## src/rtl/pipe_ctrl_pkg.sv

```systemverilog
// ============================================================================
// Module   : pipe_ctrl_pkg
// Brief    : Shared types and constants for the pipeline control slice.
// Revision : 1.0 - initial release
// ============================================================================
`default_nettype none

package pipe_ctrl_pkg;

    typedef enum logic [1:0] {
        RUN      = 2'd0,
        LU_STALL = 2'd1,
        MEM_WAIT = 2'd2
    } hz_state_t;

    localparam logic [31:0] NOP_INST = 32'h00000013;
    localparam int          REG_X0   = 0;

endpackage

`default_nettype wire

```

## src/rtl/hz_load_use_detect.sv

```systemverilog
// ============================================================================
// Module   : hz_load_use_detect
// Brief    : Combinational load-use hazard comparator (x0 never hazards).
// Revision : 1.0 - initial release
// ============================================================================
`default_nettype none

module hz_load_use_detect
    import pipe_ctrl_pkg::*;
#(
    parameter int REG_AW = 5
) (
    input  logic [REG_AW-1:0] id_rs1_i,
    input  logic [REG_AW-1:0] id_rs2_i,
    input  logic              id_use_rs1_i,
    input  logic              id_use_rs2_i,
    input  logic [REG_AW-1:0] ex_rd_i,
    input  logic              ex_is_load_i,
    output logic              lu_hit_o
);

    logic w_rd_live;
    logic w_rs1_match;
    logic w_rs2_match;

    assign w_rd_live   = (ex_rd_i != REG_AW'(REG_X0));
    assign w_rs1_match = id_use_rs1_i && (id_rs1_i == ex_rd_i);
    assign w_rs2_match = id_use_rs2_i && (id_rs2_i == ex_rd_i);
    assign lu_hit_o    = ex_is_load_i && w_rd_live && (w_rs1_match || w_rs2_match);

endmodule

`default_nettype wire

```

## src/rtl/pipe_hazard_ctrl.sv

```systemverilog
// ============================================================================
// Module   : pipe_hazard_ctrl
// Brief    : Stall/flush sequencer for the 5-stage pipeline. Optional
//            performance counters enabled by macro HAZARD_PERF_CNT_EN.
// Revision : 1.0 - initial release
// ============================================================================
`default_nettype none

module pipe_hazard_ctrl
    import pipe_ctrl_pkg::*;
#(
    parameter int LU_CYCLES = 1,
    parameter int REG_AW    = 5
) (
    input  logic              clk,
    input  logic              rst,
    input  logic [REG_AW-1:0] id_rs1,
    input  logic [REG_AW-1:0] id_rs2,
    input  logic              id_use_rs1,
    input  logic              id_use_rs2,
    input  logic [REG_AW-1:0] ex_rd,
    input  logic              ex_is_load,
    input  logic              ex_jb,
    input  logic              mem_req,
    input  logic              mem_ready,
    output logic              pc_stall,
    output logic              d_stall,
    output logic              d_flush,
    output logic              e_stall,
    output logic              e_flush,
    output logic              m_stall,
    output logic              busy
`ifdef HAZARD_PERF_CNT_EN
    ,
    output logic [31:0]       lu_bubble_cnt,
    output logic [31:0]       flush_cnt,
    output logic [31:0]       memwait_cnt
`endif
);

    localparam logic [1:0] LU_RELOAD = 2'(LU_CYCLES - 1);

    hz_state_t  state_q, state_d;
    hz_state_t  ret_q, ret_d;
    hz_state_t  w_eff;
    logic [1:0] lu_cnt_q, lu_cnt_d;

    logic w_mem_hold;
    logic w_lu_hit;
    logic w_pc_stall, w_d_stall, w_d_flush;
    logic w_e_stall, w_e_flush, w_m_stall;

    assign w_mem_hold = mem_req && !mem_ready;

    hz_load_use_detect #(
        .REG_AW       (REG_AW)
    ) u_lu_detect (
        .id_rs1_i     (id_rs1),
        .id_rs2_i     (id_rs2),
        .id_use_rs1_i (id_use_rs1),
        .id_use_rs2_i (id_use_rs2),
        .ex_rd_i      (ex_rd),
        .ex_is_load_i (ex_is_load),
        .lu_hit_o     (w_lu_hit)
    );

    // The cycle mem_hold drops, MEM_WAIT acts as the state it interrupted so
    // the pipeline never sees an unguarded gap between wait and resumption.
    always_comb begin
        state_d    = state_q;
        ret_d      = ret_q;
        lu_cnt_d   = lu_cnt_q;
        w_pc_stall = 1'b0;
        w_d_stall  = 1'b0;
        w_d_flush  = 1'b0;
        w_e_stall  = 1'b0;
        w_e_flush  = 1'b0;
        w_m_stall  = 1'b0;
        w_eff      = (state_q == MEM_WAIT) ? ret_q : state_q;

        if (w_mem_hold) begin
            w_pc_stall = 1'b1;
            w_d_stall  = 1'b1;
            w_e_stall  = 1'b1;
            w_m_stall  = 1'b1;
            if (state_q != MEM_WAIT) begin
                ret_d = state_q;
            end
            state_d = MEM_WAIT;
        end else begin
            state_d = w_eff;
            case (w_eff)
                LU_STALL: begin
                    w_pc_stall = 1'b1;
                    w_d_stall  = 1'b1;
                    w_e_flush  = 1'b1;
                    lu_cnt_d   = lu_cnt_q - 2'd1;
                    if (lu_cnt_q == 2'd1) begin
                        state_d = RUN;
                    end
                end
                default: begin
                    if (ex_jb) begin
                        w_d_flush = 1'b1;
                        w_e_flush = 1'b1;
                    end else if (w_lu_hit) begin
                        w_pc_stall = 1'b1;
                        w_d_stall  = 1'b1;
                        w_e_flush  = 1'b1;
                        if (LU_CYCLES > 1) begin
                            lu_cnt_d = LU_RELOAD;
                            state_d  = LU_STALL;
                        end
                    end
                end
            endcase
        end
    end

    always_ff @(posedge clk) begin
        if (rst) begin
            state_q  <= RUN;
            ret_q    <= RUN;
            lu_cnt_q <= 2'd0;
        end else begin
            state_q  <= state_d;
            ret_q    <= ret_d;
            lu_cnt_q <= lu_cnt_d;
        end
    end

    assign pc_stall = w_pc_stall && !rst;
    assign d_stall  = w_d_stall  && !rst;
    assign d_flush  = w_d_flush  && !rst;
    assign e_stall  = w_e_stall  && !rst;
    assign e_flush  = w_e_flush  && !rst;
    assign m_stall  = w_m_stall  && !rst;
    assign busy     = (state_q != RUN) && !rst;

`ifdef HAZARD_PERF_CNT_EN
    logic [31:0] lu_bubble_q;
    logic [31:0] flush_q;
    logic [31:0] memwait_q;

    // A load-use bubble is any E flush not caused by a branch.
    always_ff @(posedge clk) begin
        if (rst) begin
            lu_bubble_q <= 32'd0;
            flush_q     <= 32'd0;
            memwait_q   <= 32'd0;
        end else begin
            if (w_e_flush && !w_d_flush && (lu_bubble_q != 32'hFFFF_FFFF)) begin
                lu_bubble_q <= lu_bubble_q + 32'd1;
            end
            if (w_d_flush && (flush_q != 32'hFFFF_FFFF)) begin
                flush_q <= flush_q + 32'd1;
            end
            if (w_mem_hold && (memwait_q != 32'hFFFF_FFFF)) begin
                memwait_q <= memwait_q + 32'd1;
            end
        end
    end

    assign lu_bubble_cnt = lu_bubble_q;
    assign flush_cnt     = flush_q;
    assign memwait_cnt   = memwait_q;
`endif

endmodule

`default_nettype wire
```

## config.mk

```make
export PLATFORM = asap7
export DESIGN_NAME = pipe_hazard_ctrl
export DESIGN_NICKNAME = d
export VERILOG_FILES = /design/src/rtl/pipe_ctrl_pkg.sv /design/src/rtl/hz_load_use_detect.sv /design/src/rtl/pipe_hazard_ctrl.sv
export SDC_FILE = /design/constraint.sdc
export NUM_CORES = 1
export LEC_CHECK = 0
export ABC_AREA = 1
export BUFFER_PORTS_ARGS = -buffer_cell BUFx2_ASAP7_75t_R
export CORE_MARGIN = 1.2
export CORE_UTILIZATION = 30
export CORNER = BC
export DETAILED_ROUTE_END_ITERATION = 8
export PLACE_DENSITY_LB_ADDON = 0.15
export SLEW_MARGIN = 20
export SYNTH_ARGS = -nofsm -noshare
export SYNTH_HDL_FRONTEND = slang
export SYNTH_SLANG_ARGS = --single-unit
```

## constraint.sdc

```tcl
# times in ps, capacitances in fF
create_clock -name clk -period 150 [get_ports clk]
set_clock_uncertainty 15 [all_clocks]
set_input_delay 15 -clock clk [delete_from_list [all_inputs] [get_ports clk]]
set_output_delay 15 -clock clk [all_outputs]
set_load 2 [all_outputs]
```

Word-level counts from Yosys, hierarchy flattened. Index checks and enable logic that the tools add are counted. Widths: inputs -> output; s select.

Mux-type cells: 15. Bitwise gates (word level): 1. Eq/ne operators: 6. Reduce and logical (&&, ||, !) cells: 18. Add/sub/neg operators: 1.

Operators by type and width (count): $mux 1 (11); $eq 5x5->1 (2); $logic_and 1x1->1 (10); $mux 2 (4); $reduce_bool 5->1 (1); $eq 2x1->1 const B (2); $reduce_and 2->1 (2); $eq 2x2->1 const B (1); $logic_not 1->1 (2); $ne 2x2->1 const B (1); $reduce_bool 2->1 (1); $reduce_or 2->1 (1); $sub 2x1->2 const B (1); $logic_or 1x1->1 (1); $not 1->1 (1).

Register bits: 6. Output and inout port bits: 7. Logic and storage cells: 45.

Logic depth before layout (Yosys ltp). Gate-level depths: netlist of run 1.

Word-level depth: 9. Gate-level depth with buffers: 7. Depth with buffers taken out: 7.

By module. Synthesis of run 1 repeated with hierarchy kept, for this count alone.

Cell total of the unflattened synthesis: 70. Area, all modules: 8.821 sq um.

By module, submodules not included: pipe_hazard_ctrl (times used 1, area an instance 5.803 sq um, cells each 47); hz_load_use_detect (times used 1, area an instance 3.018 sq um, cells each 23).

Least setup slack after synthesis of run 1. Ideal clock, no wire load.

Kind: register to register. Start point: reg state_q[0]. End point: reg lu_cnt_q[1]. Period minus slack after synthesis: 165.5 ps. Path buffers: 0. Path slack: -15.5 ps. Arrival: 135.1 ps. Data required time: 119.6 ps. Cell stages (with the launch flop): 8. Cells stage by stage: DFFHQNx1 > INVx3 > OA21x2 > INVx4 > NAND2x2 > OR3x2 > AND2x4 > NOR2x2.

Word-level cells in the longest chain between the ends: 4.

Ends and longest elaborated chain: start: declaration (line pipe_hazard_ctrl.sv:43) `hz_state_t state_q, state_d;`; start signal: assignment (line pipe_hazard_ctrl.sv:126) `state_q <= state_d;`; $eq 2x2->1 (line pipe_hazard_ctrl.sv:79) `w_eff = (state_q == MEM_WAIT) ? ret_q : state_q;`; $mux 2 (*) (line pipe_hazard_ctrl.sv:79); $eq 2x1->1 (*) (line pipe_hazard_ctrl.sv:92) `case (w_eff)`; $reduce_and 2->1 (no line) (*); end signal: assignment (line pipe_hazard_ctrl.sv:128) `lu_cnt_q <= lu_cnt_d;`; end: declaration (line pipe_hazard_ctrl.sv:46) `logic [1:0] lu_cnt_q, lu_cnt_d;`.

Mark *: on every way between the ends. The rest lies on a longest branch, timed or not. A chain may end at the register's enable or synchronous reset.

Final worst setup path of run 1.
Start point: reg state_q[0]. End point: out d_stall.

Word-level cells in the longest chain between the ends: 6.

Ends and longest elaborated chain: $eq 2x2->1 (line pipe_hazard_ctrl.sv:79); $mux 2 (*) (line pipe_hazard_ctrl.sv:79); $eq 2x1->1 (*) (line pipe_hazard_ctrl.sv:92); $mux 1 (*) (line pipe_hazard_ctrl.sv:92); $mux 1 (*) (line pipe_hazard_ctrl.sv:81) `if (w_mem_hold) begin`; $logic_and 1x1->1 (*) (line pipe_hazard_ctrl.sv:133) `assign d_stall = w_d_stall && !rst;`; end: declaration (line pipe_hazard_ctrl.sv:27) `output logic d_stall,`.

Marks and branches as above.

==> impl.org, run 1 <==
** STA
- Final total negative setup slack :: -164 ps
- Dividing the final minimum period by the clock period gives 120%.
- The worst pin sits at a relative slew slack of 89.3%.
- Subtracting the final worst setup slack from the clock period gives 181 ps.
- RSZ-0062 raised after global routing :: true
- The number of hold violations in the final report was 0.
- Max-slew violations :: 0
- Static timing analysis puts the maximum clock frequency at 5530 MHz.
- Setup violations remaining at the end of the flow were counted as 6.
- Transition time of the tightest slew-check pin :: 34.1 ps
- Across all setup checks in the final design, the least slack found is -30.7 ps.

** Synthesis
- Yosys attributes the largest share of cell area to DFFHQNx1_ASAP7_75t_R (22%), XOR2x2_ASAP7_75t_R (20%), NOR2x1_ASAP7_75t_R (7.6%).
- Fraction of the mapped netlist area in simple logic gates :: 27.9%
- Post-synth design cell area :: 8.03 µm²
- Fraction of synthesized cell area taken by the top area cell type :: 21.8%
- For this run, the register share of the synthesized area comes to 21.8%.
- Synthesized area per cell :: 0.122 µm²
- Total of flip-flops plus latches after synthesis :: 6
- Primary flip-flop cell chosen by synthesis mapping :: DFFHQNx1_ASAP7_75t_R
- When the netlist entered floorplanning its net count stood at 89.
- Yosys top cell by area :: DFFHQNx1_ASAP7_75t_R
- Of the total synthesized cell area, the portion taken by full adders, half adders and majority gates is 0%.
- Post-synthesis share of cell area spent on xor and xnor gates :: 20.0%
- Largest family of logic cells by synthesized area :: simple AND/OR/NAND/NOR gates
- Number of warnings printed during yosys synthesis :: 1
- Mapped Cells :: 66
- Summing the areas of all compound-gate instances in the mapped netlist gives 21.6% of the synthesized area.
- In the post-synthesis netlist, the cell with the most instances is XOR2x2_ASAP7_75t_R.
- Counting instances in the post-synthesis netlist gives the leading cell types as XOR2x2_ASAP7_75t_R (10), INVx1_ASAP7_75t_R (9), NOR2x1_ASAP7_75t_R (7), DFFHQNx1_ASAP7_75t_R (6).
- Unique masters post-synth :: 23
- For this run, asynchronously set or reset flops after synthesis account for 0%.

** Pwr
- Part of the total power dissipated in the clock network :: 28.0%
- Net Switching :: 48.0 µW
- Design internal power :: 124 µW
- The worst-case IR drop observed on VDD is 6.51 mV.
- Of the total power, registers draw 35.7%.
- The share of total power dissipated in combinational logic is 36.3%.
- Power comes to 172 µW.
- Of the total power, the share spent switching nets is 27.9%.
- Leakage power :: 8.86 nW
- Areal power density over the cells :: 14000 nW/µm²

** CTS
- Root buffer cell :: BUFx2_ASAP7_75t_R
- After clock tree synthesis, the clock-pin slew on the worst setup and hold paths is 9 ps.
- The clock passes through at most 2 buffers.
- Clk sink count :: 6
- CTS Buf Count :: 3
- Insertion delay to the later sink of the worst-skew pair :: 26 ps
- CTS built an H-tree with a depth of 1.
- TritonCTS built the clock tree.

** Place
- Placement-stage cell area :: 11.6 µm²
- Detailed placer's ending HPWL :: 151 µm
- The congestion estimate from routability-driven global placement came to 0.468.
- Port Buffers :: 29
- After detailed placement, the design holds a cell count of 135.

** Worst setup path
- Crit Path Class :: reg -> out
- Slowest library cell on the worst path :: DFFHQNx1_ASAP7_75t_R
- Critical path launch point type :: flip-flop
- Required time at the worst-slack endpoint :: 120 ps
- Cell-by-cell trace of the critical path :: INVx3 > OA21x2 > INVx4 > BUFx3 > AOI21x1 > AOI21x1 > BUFx3
- R2R cell count :: 8
- Crit path capture type :: output pin
- Along the worst path, the maximum fanout reaches 3.
- Worst EP arrival :: 151 ps
- In this design, the stage delay of the slowest critical-path cell is 40 ps.

** Global route
- Global router's overall resource usage :: 3.69%
- Via count of the first global-routing pass :: 714
- Pin count of the biggest net entering global routing :: 8
- Global routing finished with a remaining overflow of 0.
- The first global-routing pass estimated 266 µm of wire.

** Route
- For this block, the initial DRC count from the detailed router was 3.
- Routed wire length :: 161 µm
- Wire per inst :: 1.13 µm
- Antenna violation net count after detailed routing :: 0
- Before antenna repair, the detailed router went through 2 iterations.
- The final route contains 651 vias.
- Dividing the detail-routed via count by the number of cells gives 4.55.
- Detailed routing placed a total of 63 µm of wire on M3.
- M2 WL :: 58 µm
- Routed M4 length :: 21 µm
- For this run, design rule violations remaining after detail routing come to 0.

** Hold path
- Worst hold path type :: in -> reg
- Along the worst hold path, the cell count comes to 4.

** Cells and area
- Layout Cell Area excl Fill :: 12.3 µm²
- Relative to the synthesized area, the layout overhead comes to 53.0%.
- Fillcell total :: 149
- The repair_antennas step left the layout with diodes totalling 0.
- For this run, the number of standard cells in the final layout without fillers is 143.
- For this run, the post-layout net count is 132.
- Fraction of layout instances using a drive strength above 1 :: 63.6%
- Fraction of the core area covered by cells at the end of the flow :: 49.3%

** Floorplan
- Count of boundary I/O pins :: 30
- From bottom edge to top edge, the die measures 7.57 µm.
- Die X-Extent :: 7.57 µm
- The floorplan step defined a die boundary enclosing 57.4 µm².
- In this run the core area contains 18 standard-cell rows.
- Core area :: 24.9 µm²
- Initial Util :: 32.2%

** Job
- Across the run, the number of max-cap violations was 0.

** Outcome
- The final reports fail on setup timing.
- Result of the run :: finished, violations left
## placed cells by master, fill, tap and decap left out, types with 3 or more instances in the layout
master / instances
BUFx2_ASAP7_75t_R: 29
BUFx3_ASAP7_75t_R: 14
XOR2x2_ASAP7_75t_R: 10
INVx1_ASAP7_75t_R: 8
NOR2x1_ASAP7_75t_R: 7
DFFHQNx1_ASAP7_75t_R: 6
OA21x2_ASAP7_75t_R: 4
AOI21x1_ASAP7_75t_R: 4
OAI21x1_ASAP7_75t_R: 3
NAND2x1_ASAP7_75t_R: 3
## metal layers
layer | share of wire, % | track usage (%)
M3 | 39 | 5.71
M7 | 0 | 0
M5 | 11 | 2.26
M4 | 13 | 3.63
M6 | 0 | 0
M2 | 36 | 6.95
## registers in the layout, indices dropped and copies added (netlist names)
signal,cells
lu_cnt_q,2
ret_q,2
state_q,2
## power by group through the flow
stage | Combinational [mW] | Sequential, mW | Clock, mW
after floorplan | 0.0383 | 0.0627 | 0
after global placement | 0.0608 | 0.0628 | 0
after detailed placement | 0.0609 | 0.0628 | 0
after CTS | 0.0630 | 0.0613 | 0.0489
after global routing | 0.0658 | 0.0612 | 0.0512
final | 0.0624 | 0.0613 | 0.0480
## metrics by stage
step / setup slack [ps] / hold slack [ps]
floorplan: -15.5 / -5.27
global route: -36.8 / 6.18
detailed placement: -15.9 / 12.9
CTS: -31.4 / 5.98
global placement: -14.9 / 12.9
finish: -30.7 / 6.44
## kinds of logic (layout without fill, tap and decap cells)
family,Yosys count,count (layout)
AO/OA/AOI/OAI,16,16
buffers and inverters,13,54
XOR/XNOR,10,10
flip-flops,6,6
AND/OR/NAND/NOR,21,21
## path summary, 6_finish.rpt
check | startpoint | endpoint | slack, ps
max | state_q[0] | d_stall | -31
min reg2reg | ret_q[0] | ret_q[0] | 29
min | mem_req | lu_cnt_q[0] | 6
max reg2reg | state_q[0] | lu_cnt_q[1] | -23
## timing repair
action | 4_1_cts | 5_1_grt
pin swaps | 3 | 2
resized for setup | 5 | 1
endpoints found under the setup margin | 6 | 7
setup buffers | 3 | 1
hold buffers | 2 | 0
hold endpoints to repair | 1 | 0
## critical path, delay by kind of cell (launching register included)
| kind | cells | cell delay [ps] |
|---|---|---|
| AOI/OAI and AO/OA | 3 | 40 |
| buffers and inverters | 4 | 43 |
| DFF | 1 | 40 |
## final cells by class
cell class,instances,area [µm²],share of cell area [%]
well taps,36,1.05,8.54
clock buffers,3,0.219,1.78
inverters,11,0.569,4.63
multi-input cells,47,5.58,45.4
flip-flops and latches,6,1.75,14.2
repair buffers,40,3.12,25.4
Power figures use the tool's default switching activity.
==> run 2: changes to the inputs <==
--- a/config.mk
+++ b/config.mk
@@ -7,9 +7,10 @@
 export LEC_CHECK = 0
 export ABC_AREA = 1
 export BUFFER_PORTS_ARGS = -buffer_cell BUFx2_ASAP7_75t_R
-export CORE_MARGIN = 1.2
+export CORE_MARGIN = 1
 export CORE_UTILIZATION = 30
 export CORNER = BC
+export CTS_BUF_LIST = BUFx2_ASAP7_75t_R BUFx4_ASAP7_75t_R BUFx8_ASAP7_75t_R
 export DETAILED_ROUTE_END_ITERATION = 8
 export PLACE_DENSITY_LB_ADDON = 0.15
 export SLEW_MARGIN = 20
==> run 2 against run 1 <==
Compared with the run above: the flow still finishes with violations (setup timing); final cell count rose by 0.70%; register-to-register slack barely moved; design area rose by 1.2%; power rose by 0.24%; flip-flop and latch count did not move; non-clock buffer count rose by 1; via count rose by 2.6%; highest routed layer unchanged.
==> impl.org, run 2 (synthesis results as in run 1) <==
** STA
- Transition time of the tightest slew-check pin :: 34.9 ps
- Shortest clock period the worst path allows after layout :: 180 ps
- Max-slew violations :: 0
- In the finished design, the share of the clock period the worst path needs comes to 120%.
- The number of hold violations in the final report is 0.
- Top achievable clock speed :: 5540 MHz
- Max-Slew Margin vs Limit :: 89.1%
- Setup violations remaining at the end of the flow were counted as 6.
- RSZ-0062 raised after global routing :: true
- Min setup slack post-route :: -30.5 ps

** Cells and area
- Post-route insts no fill :: 144
- Fillcell total :: 151
- Top flop regs :: lu_cnt_q x2, ret_q x2, state_q x2
- For this run, the share of the core covered by cells in the final layout is 49.9%.
- Leading cell types in the layout, fill and taps excluded :: BUFx2_ASAP7_75t_R (29), BUFx3_ASAP7_75t_R (14), XOR2x2_ASAP7_75t_R (10), INVx1_ASAP7_75t_R (8), NOR2x1_ASAP7_75t_R (7)
- Sequential standard cell area :: 1.75 µm²
- The number of antenna diodes in the final layout is 0.
- Area Overhead vs Synth :: 54.8%
- Cells with a size suffix above 1 make up 63.9% of the layout.
- The final layout contains 133 nets.
- Area of the multi-input gates :: 5.58 µm²
- The library cell used most frequently in the layout, excluding fill and tap cells, is BUFx2_ASAP7_75t_R.

** CTS
- The clock passes through at most 2 buffers.
- CTS Buf Count :: 3
- Clk sink count :: 6
- H-tree level count :: 1
- Insertion delay to the later sink of the worst-skew pair :: 26 ps
- TritonCTS clock tree :: built
- CTS placed an instance of BUFx2_ASAP7_75t_R at the clock tree root.
- After clock tree synthesis, the clock-pin slew on the worst setup and hold paths is 9 ps.

** Worst setup path
- STA classifies the critical path endpoint as an output pin.
- Reg-to-reg critical path endpoint :: lu_cnt_q[1]
- Required time at the worst-slack endpoint :: 120 ps
- On the critical path, the stage with the largest delay is an instance of DFFHQNx1_ASAP7_75t_R.
- The worst setup path is launched from a flip-flop.
- The setup path with the least slack is of type reg -> out.
- CP dominant cell by count :: AOI21x1_ASAP7_75t_R
- In this run the register-to-register setup slack is -24 ps.
- Walking the worst path, the cells encountered are INVx3 > OA21x2 > INVx4 > BUFx6f > AOI21x1 > AOI21x1 > BUFx3.
- Critical path fanouts, max :: 3
- Launch instance of the worst register-to-register path :: state_q[0]
- R2R cell count :: 8
- Delay of the slowest cell on the worst path :: 40 ps
- Data on the critical path arrives at its endpoint at 150 ps.
- The critical path ends at d_stall.
- Critical Path Source :: state_q[0]

** Pwr
- Areal power density over the cells :: 13800 nW/µm²
- Design internal power :: 124 µW
- Net switching is 27.8% of the power.
- Logic gate share of total power :: 36.7%
- After layout, the design draws a total of 172 µW.
- Leakage power :: 9.12 nW
- Net Switching :: 47.9 µW
- VDD sags by at most 4.99 mV.
- Registers are responsible for 35.6% of the overall power.
- The clock network is responsible for 27.6% of the overall power.

** Floorplan
- The floorplan step defined a die boundary enclosing 51.5 µm².
- The floorplan step defined a core boundary enclosing 24.9 µm².
- For this design the top-level I/O count stands at 30.
- Once the floorplan was initialized, standard cells occupied 32.2% of the core.
- In this run the horizontal extent of the chip is 7.17 µm.
- Vert. Die Dim :: 7.17 µm
- Total number of placement rows :: 18

** Route
- The detailed router finished its first iteration with 9 violations.
- Across all layers, the routed design uses 668 vias.
- Wire per inst :: 1.13 µm
- The count of nets left with antenna violations once routing finished came out at 0.
- Drt first pass iters :: 2
- After detailed routing, the number of vias per cell comes to 4.64.
- After detailed routing, the number of remaining DRC violations is 0.
- After detailed routing, the total wire length is 162 µm.

** Place
- Total placed cells including tap cells :: 135
- Post-placement setup slack :: -16.1 ps
- At the end of routability-driven placement, the weighted congestion stood at 0.488.
- Port Buffers :: 29
- Detailed placer's ending HPWL :: 142 µm

** Global route
- Global routing consumed, over all layers together, 4.35% of the routing resources.
- Via count of the first global-routing pass :: 749
- GRT overflow :: 0
- Entering global routing, the biggest net connects 8 pins.
- Global-route wire length before repair :: 275 µm

** Hold path
- Worst hold path type :: in -> reg

** Outcome
- The flow ran to the end, but the final reports show violations.
- The checks that failed: setup timing.

** Job
- Number of violations of the max-capacitance limit :: 0
run 2: routing by layer:
layer	routed length [µm]	track usage, %
M2	59	7.87
M3	67	7.23
M4	18	3.80
M5	17	2.96
M6	0	0
M7	0	0
run 2: area by class of cell:
| type | instances | area share, % |
|---|---|---|
| Clock buffer | 3 | 1.76 |
| Inverter | 11 | 4.57 |
| Multi-Input combinational cell | 47 | 44.9 |
| Sequential cell | 6 | 14.1 |
| Tap cell | 36 | 8.44 |
| Timing Repair Buffer | 41 | 26.3 |
run 2: how the worst min path moves through the flow:
stage / start / end / cells after the start
floorplan: rst / lu_cnt_q[0] / 1
global placement: rst / lu_cnt_q[0] / 2
detailed placement: rst / lu_cnt_q[0] / 2
CTS: mem_req / lu_cnt_q[0] / 4
global route: mem_req / lu_cnt_q[0] / 4
finish: mem_req / lu_cnt_q[0] / 4
run 2: worst max-delay path: cells and delay by family, from the launching register on:
kind,cells,cell delay (ps)
AO/OA/AOI/OAI,3,40
buffers and inverters,4,43
flip-flops,1,40
run 2: power by group through the flow:
stage | Clock (mW) | Combinational, mW | Sequential [mW]
floorplan | 0 | 0.0383 | 0.0627
global placement | 0 | 0.0607 | 0.0628
detailed placement | 0 | 0.0608 | 0.0628
CTS | 0.0484 | 0.0635 | 0.0613
global route | 0.0511 | 0.0658 | 0.0612
finish | 0.0476 | 0.0632 | 0.0613
run 2: stage by stage:
stage	TNS, ps	hold WS [ps]	cell area (µm²)
floorplan	-17.0	-5.27	8.03
global placement	-45.4	13.1	11.6
detailed placement	-49.4	12.8	11.6
CTS	-158	6.36	12.3
global route	-195	6.70	12.4
finish	-163	6.42	12.4
run 2: repair_timing:
item                                   in CTS  in global routing
endpoints found under the hold margin       1                  0
hold buffers                                2                  0
setup endpoints to repair                   6                  7
gates resized for setup                     5                  2
setup buffers                               3                  3
pin swaps                                   3                  7
gates cloned                                0                  0
==> run 3: changes to the inputs <==
==> constraint.sdc (replaced) <==
# times in ps, capacitances in fF
create_clock -name clk -period 200 [get_ports clk]
set_clock_uncertainty 15 [all_clocks]
set_input_delay 20 -clock clk [delete_from_list [all_inputs] [get_ports clk]]
set_output_delay 20 -clock clk [all_outputs]
set_load 2 [all_outputs]
==> run 3 against run 2 <==
Compared with the run above: the flow now finishes without violations; final cell count decreased by 6.9%; die area unchanged; first-iteration DRC count decreased by 11%; largest cell class unchanged; sequential power decreased by 25%; critical path depth unchanged; power decreased by 25%; worst setup slack improved by 40 ps; critical path type unchanged.
==> impl.org, run 3 (synthesis results as in run 1) <==
** Route
- Total length of routed M3 wires :: 66 µm
- Drt first pass iters :: 3
- For this run, design rule violations remaining after detail routing come to 0.
- Routed wire length :: 152 µm
- Wire per inst :: 1.13 µm
- Via/cell ratio :: 4.66
- Antenna violation net count after detailed routing :: 0
- Detailed routing placed a total of 18 µm of wire on M4.
- The detailed router finished its first iteration with 8 violations.
- For this block, wires on M2 add up to 51 µm.
- The routed layout has 625 vias.

** Cells and area
- Fraction of layout instances using a drive strength above 1 :: 59.2%
- The largest registers in the layout are lu_cnt_q x2, ret_q x2, state_q x2.
- Fillcell total :: 156
- In the layout the commonest cells are BUFx2_ASAP7_75t_R (34), XOR2x2_ASAP7_75t_R (10), INVx1_ASAP7_75t_R (9), NOR2x1_ASAP7_75t_R (7), DFFHQNx1_ASAP7_75t_R (6).
- Most common library cell in the layout ignoring fill and taps :: BUFx2_ASAP7_75t_R
- 0 antenna diodes ended up in the layout.
- Number of nets in the final layout :: 123
- For this run, the share of the core covered by cells in the final layout is 45.8%.
- Relative to the synthesized area, the layout overhead comes to 42.1%.

** Floorplan
- Count of boundary I/O pins :: 30
- The die covers 51.5 µm².
- In this run the core area contains 18 standard-cell rows.
- Die X-Extent :: 7.17 µm
- Vert. Die Dim :: 7.17 µm
- For this configuration, the core starts out at a cell density of 32.2%.
- The total area inside the core boundary comes to 24.9 µm².

** Worst setup path
- The setup path with the least slack is of type reg -> out.
- The slowest stage of the critical path belongs to the cell DFFHQNx1_ASAP7_75t_R.
- Delay of the slowest cell on the worst path :: 39 ps
- Together, buffers and inverters on the worst path number 3.
- Along the worst path, the maximum fanout reaches 5.
- Data arrives at the worst endpoint at 156 ps.
- Traced cell by cell, the critical path runs through INVx3 > OA21x2 > INVx4 > NAND2x2 > NAND2x1 > OA21x2 > BUFx2.
- Critical path launch point type :: flip-flop
- Crit path capture type :: output pin
- CP dominant cell by count :: OA21x2_ASAP7_75t_R
- For the worst setup path, the data required time is 165 ps.
- The kind of cell with the highest combined delay along the critical path is flip-flops.

** Pwr
- In this run the power density over the cells is 11200 nW/µm².
- Sequential power share :: 35.8%
- Max VDD drop :: 3.44 mV
- Switching fraction of total power :: 28.5%
- Per report_power, the clock group accounts for 28.7% of the total.
- In this run, the combinational gates consume 35.5% of the power.
- The internal portion of the total power is 91.7 µW.
- Net Switching :: 36.6 µW
- Leakage power :: 7.57 nW
- The design draws 128 µW.

** Global route
- Fraction of M3 tracks used by global routing :: 7.42%
- The via count of the first global-routing pass came to 717.
- Routing layer with the top usage in global route :: M3
- Global-route wire length before repair :: 261 µm
- Global router's overall resource usage :: 4.14%
- Entering global routing, the biggest net connects 8 pins.
- Global routing consumed, on the M4 layer, 3.56% of the routing resources.
- The total overflow left after global routing is 0.
- Fraction of M2 tracks used by global routing :: 7.00%

** STA
- Setup slack closes at 9.48 ps.
- Final setup violating endpoints :: 0
- Measured against its own limit, the worst slew margin works out to 88.8%.
- Transition time of the tightest slew-check pin :: 35.9 ps
- Hold timing on the final database bottoms out at a slack of 10.8 ps.
- The worst path uses 95.3% of the clock period.
- In the final timing run, aggregate negative setup slack is 0 ps.
- Shortest clock period the worst path allows after layout :: 191 ps
- Static timing analysis puts the maximum clock frequency at 5250 MHz.
- The number of hold violations in the final report came to 0.
- Max-slew violations :: 0
- RSZ-0062 raised after global routing :: false

** Place
- Buffers placed on the I/O ports in this run total 29.
- Routability-driven placement finished with a final weighted congestion of 0.488.
- OpenSTA, run right after detailed placement, puts the worst setup slack at 31.0 ps.
- Detailed placement finished with a half-perimeter wire length of 140 µm.

** CTS
- TritonCTS clock tree :: built
- Post-CTS timing repair inserted 0 buffers for setup.
- CTS Buf Count :: 3
- Clock transition at the register clock pins on the worst setup and hold paths after CTS :: 10 ps
- Root buffer cell :: BUFx2_ASAP7_75t_R
- CTS built an H-tree with a depth of 1.
- For the worst-skew pair, the clock arrives at the later sink with an insertion delay of 27 ps.
- Clk sink count :: 6
- Counting along the longest clock path gives a buffer depth of 2.

** Hold path
- Worst hold path type :: in -> reg

** Outcome
- The run finished with clean final reports.

** Job
- Number of violations of the max-capacitance limit :: 0
run 3: final timing paths:
path              startpoint           to  slack, ps  cells past startpoint
setup / recovery  state_q[0]      e_flush          9                      7
hold / removal           rst  lu_cnt_q[0]         11                      4
setup reg to reg  state_q[0]  lu_cnt_q[1]         36                      7
hold reg to reg     ret_q[0]     ret_q[0]         28                      2
run 3: tightest hold or removal path, cell delays in order:
cell	delay [ps]
BUFx2_ASAP7_75t_R	10
BUFx2_ASAP7_75t_R	15
BUFx2_ASAP7_75t_R	14
AOI21x1_ASAP7_75t_R	5
run 3: what timing repair did:
action	4_1_cts	5_1_grt
hold buffers	2	0
gates resized for setup	0	0
hold endpoints to repair	1	0
run 3: area by class of cell:
type / count / area, µm² / area share [%]
clock buffers: 3 / 0.219 / 1.92
inverters: 11 / 0.554 / 4.85
multi-input cells: 47 / 5.58 / 48.9
flip-flops and latches: 6 / 1.75 / 15.3
well taps: 36 / 1.05 / 9.20
repair buffers: 31 / 2.26 / 19.8
run 3: power by group through the flow:
stage,clock [mW],combinational (mW),sequential [mW]
detailed placement,0,0.0451,0.0471
global placement,0,0.0450,0.0471
finish,0.0369,0.0455,0.0459
global route,0.0398,0.0477,0.0458
floorplan,0,0.0287,0.0471
CTS,0.0376,0.0460,0.0458
run 3: through the flow:
step | cell area [µm²] | cells
after floorplan | 8.03 | 66
after global placement | 11.1 | 129
after detailed placement | 11.1 | 129
after CTS | 11.4 | 134
after global routing | 11.4 | 134
final | 11.4 | 134
run 3: metal layers:
metal	vias to the layer above	part of all wire, %
M7	-	0
M6	0	0
M5	0	9.9
M4	19	12
M3	34	43
M2	297	34
M1	275	-
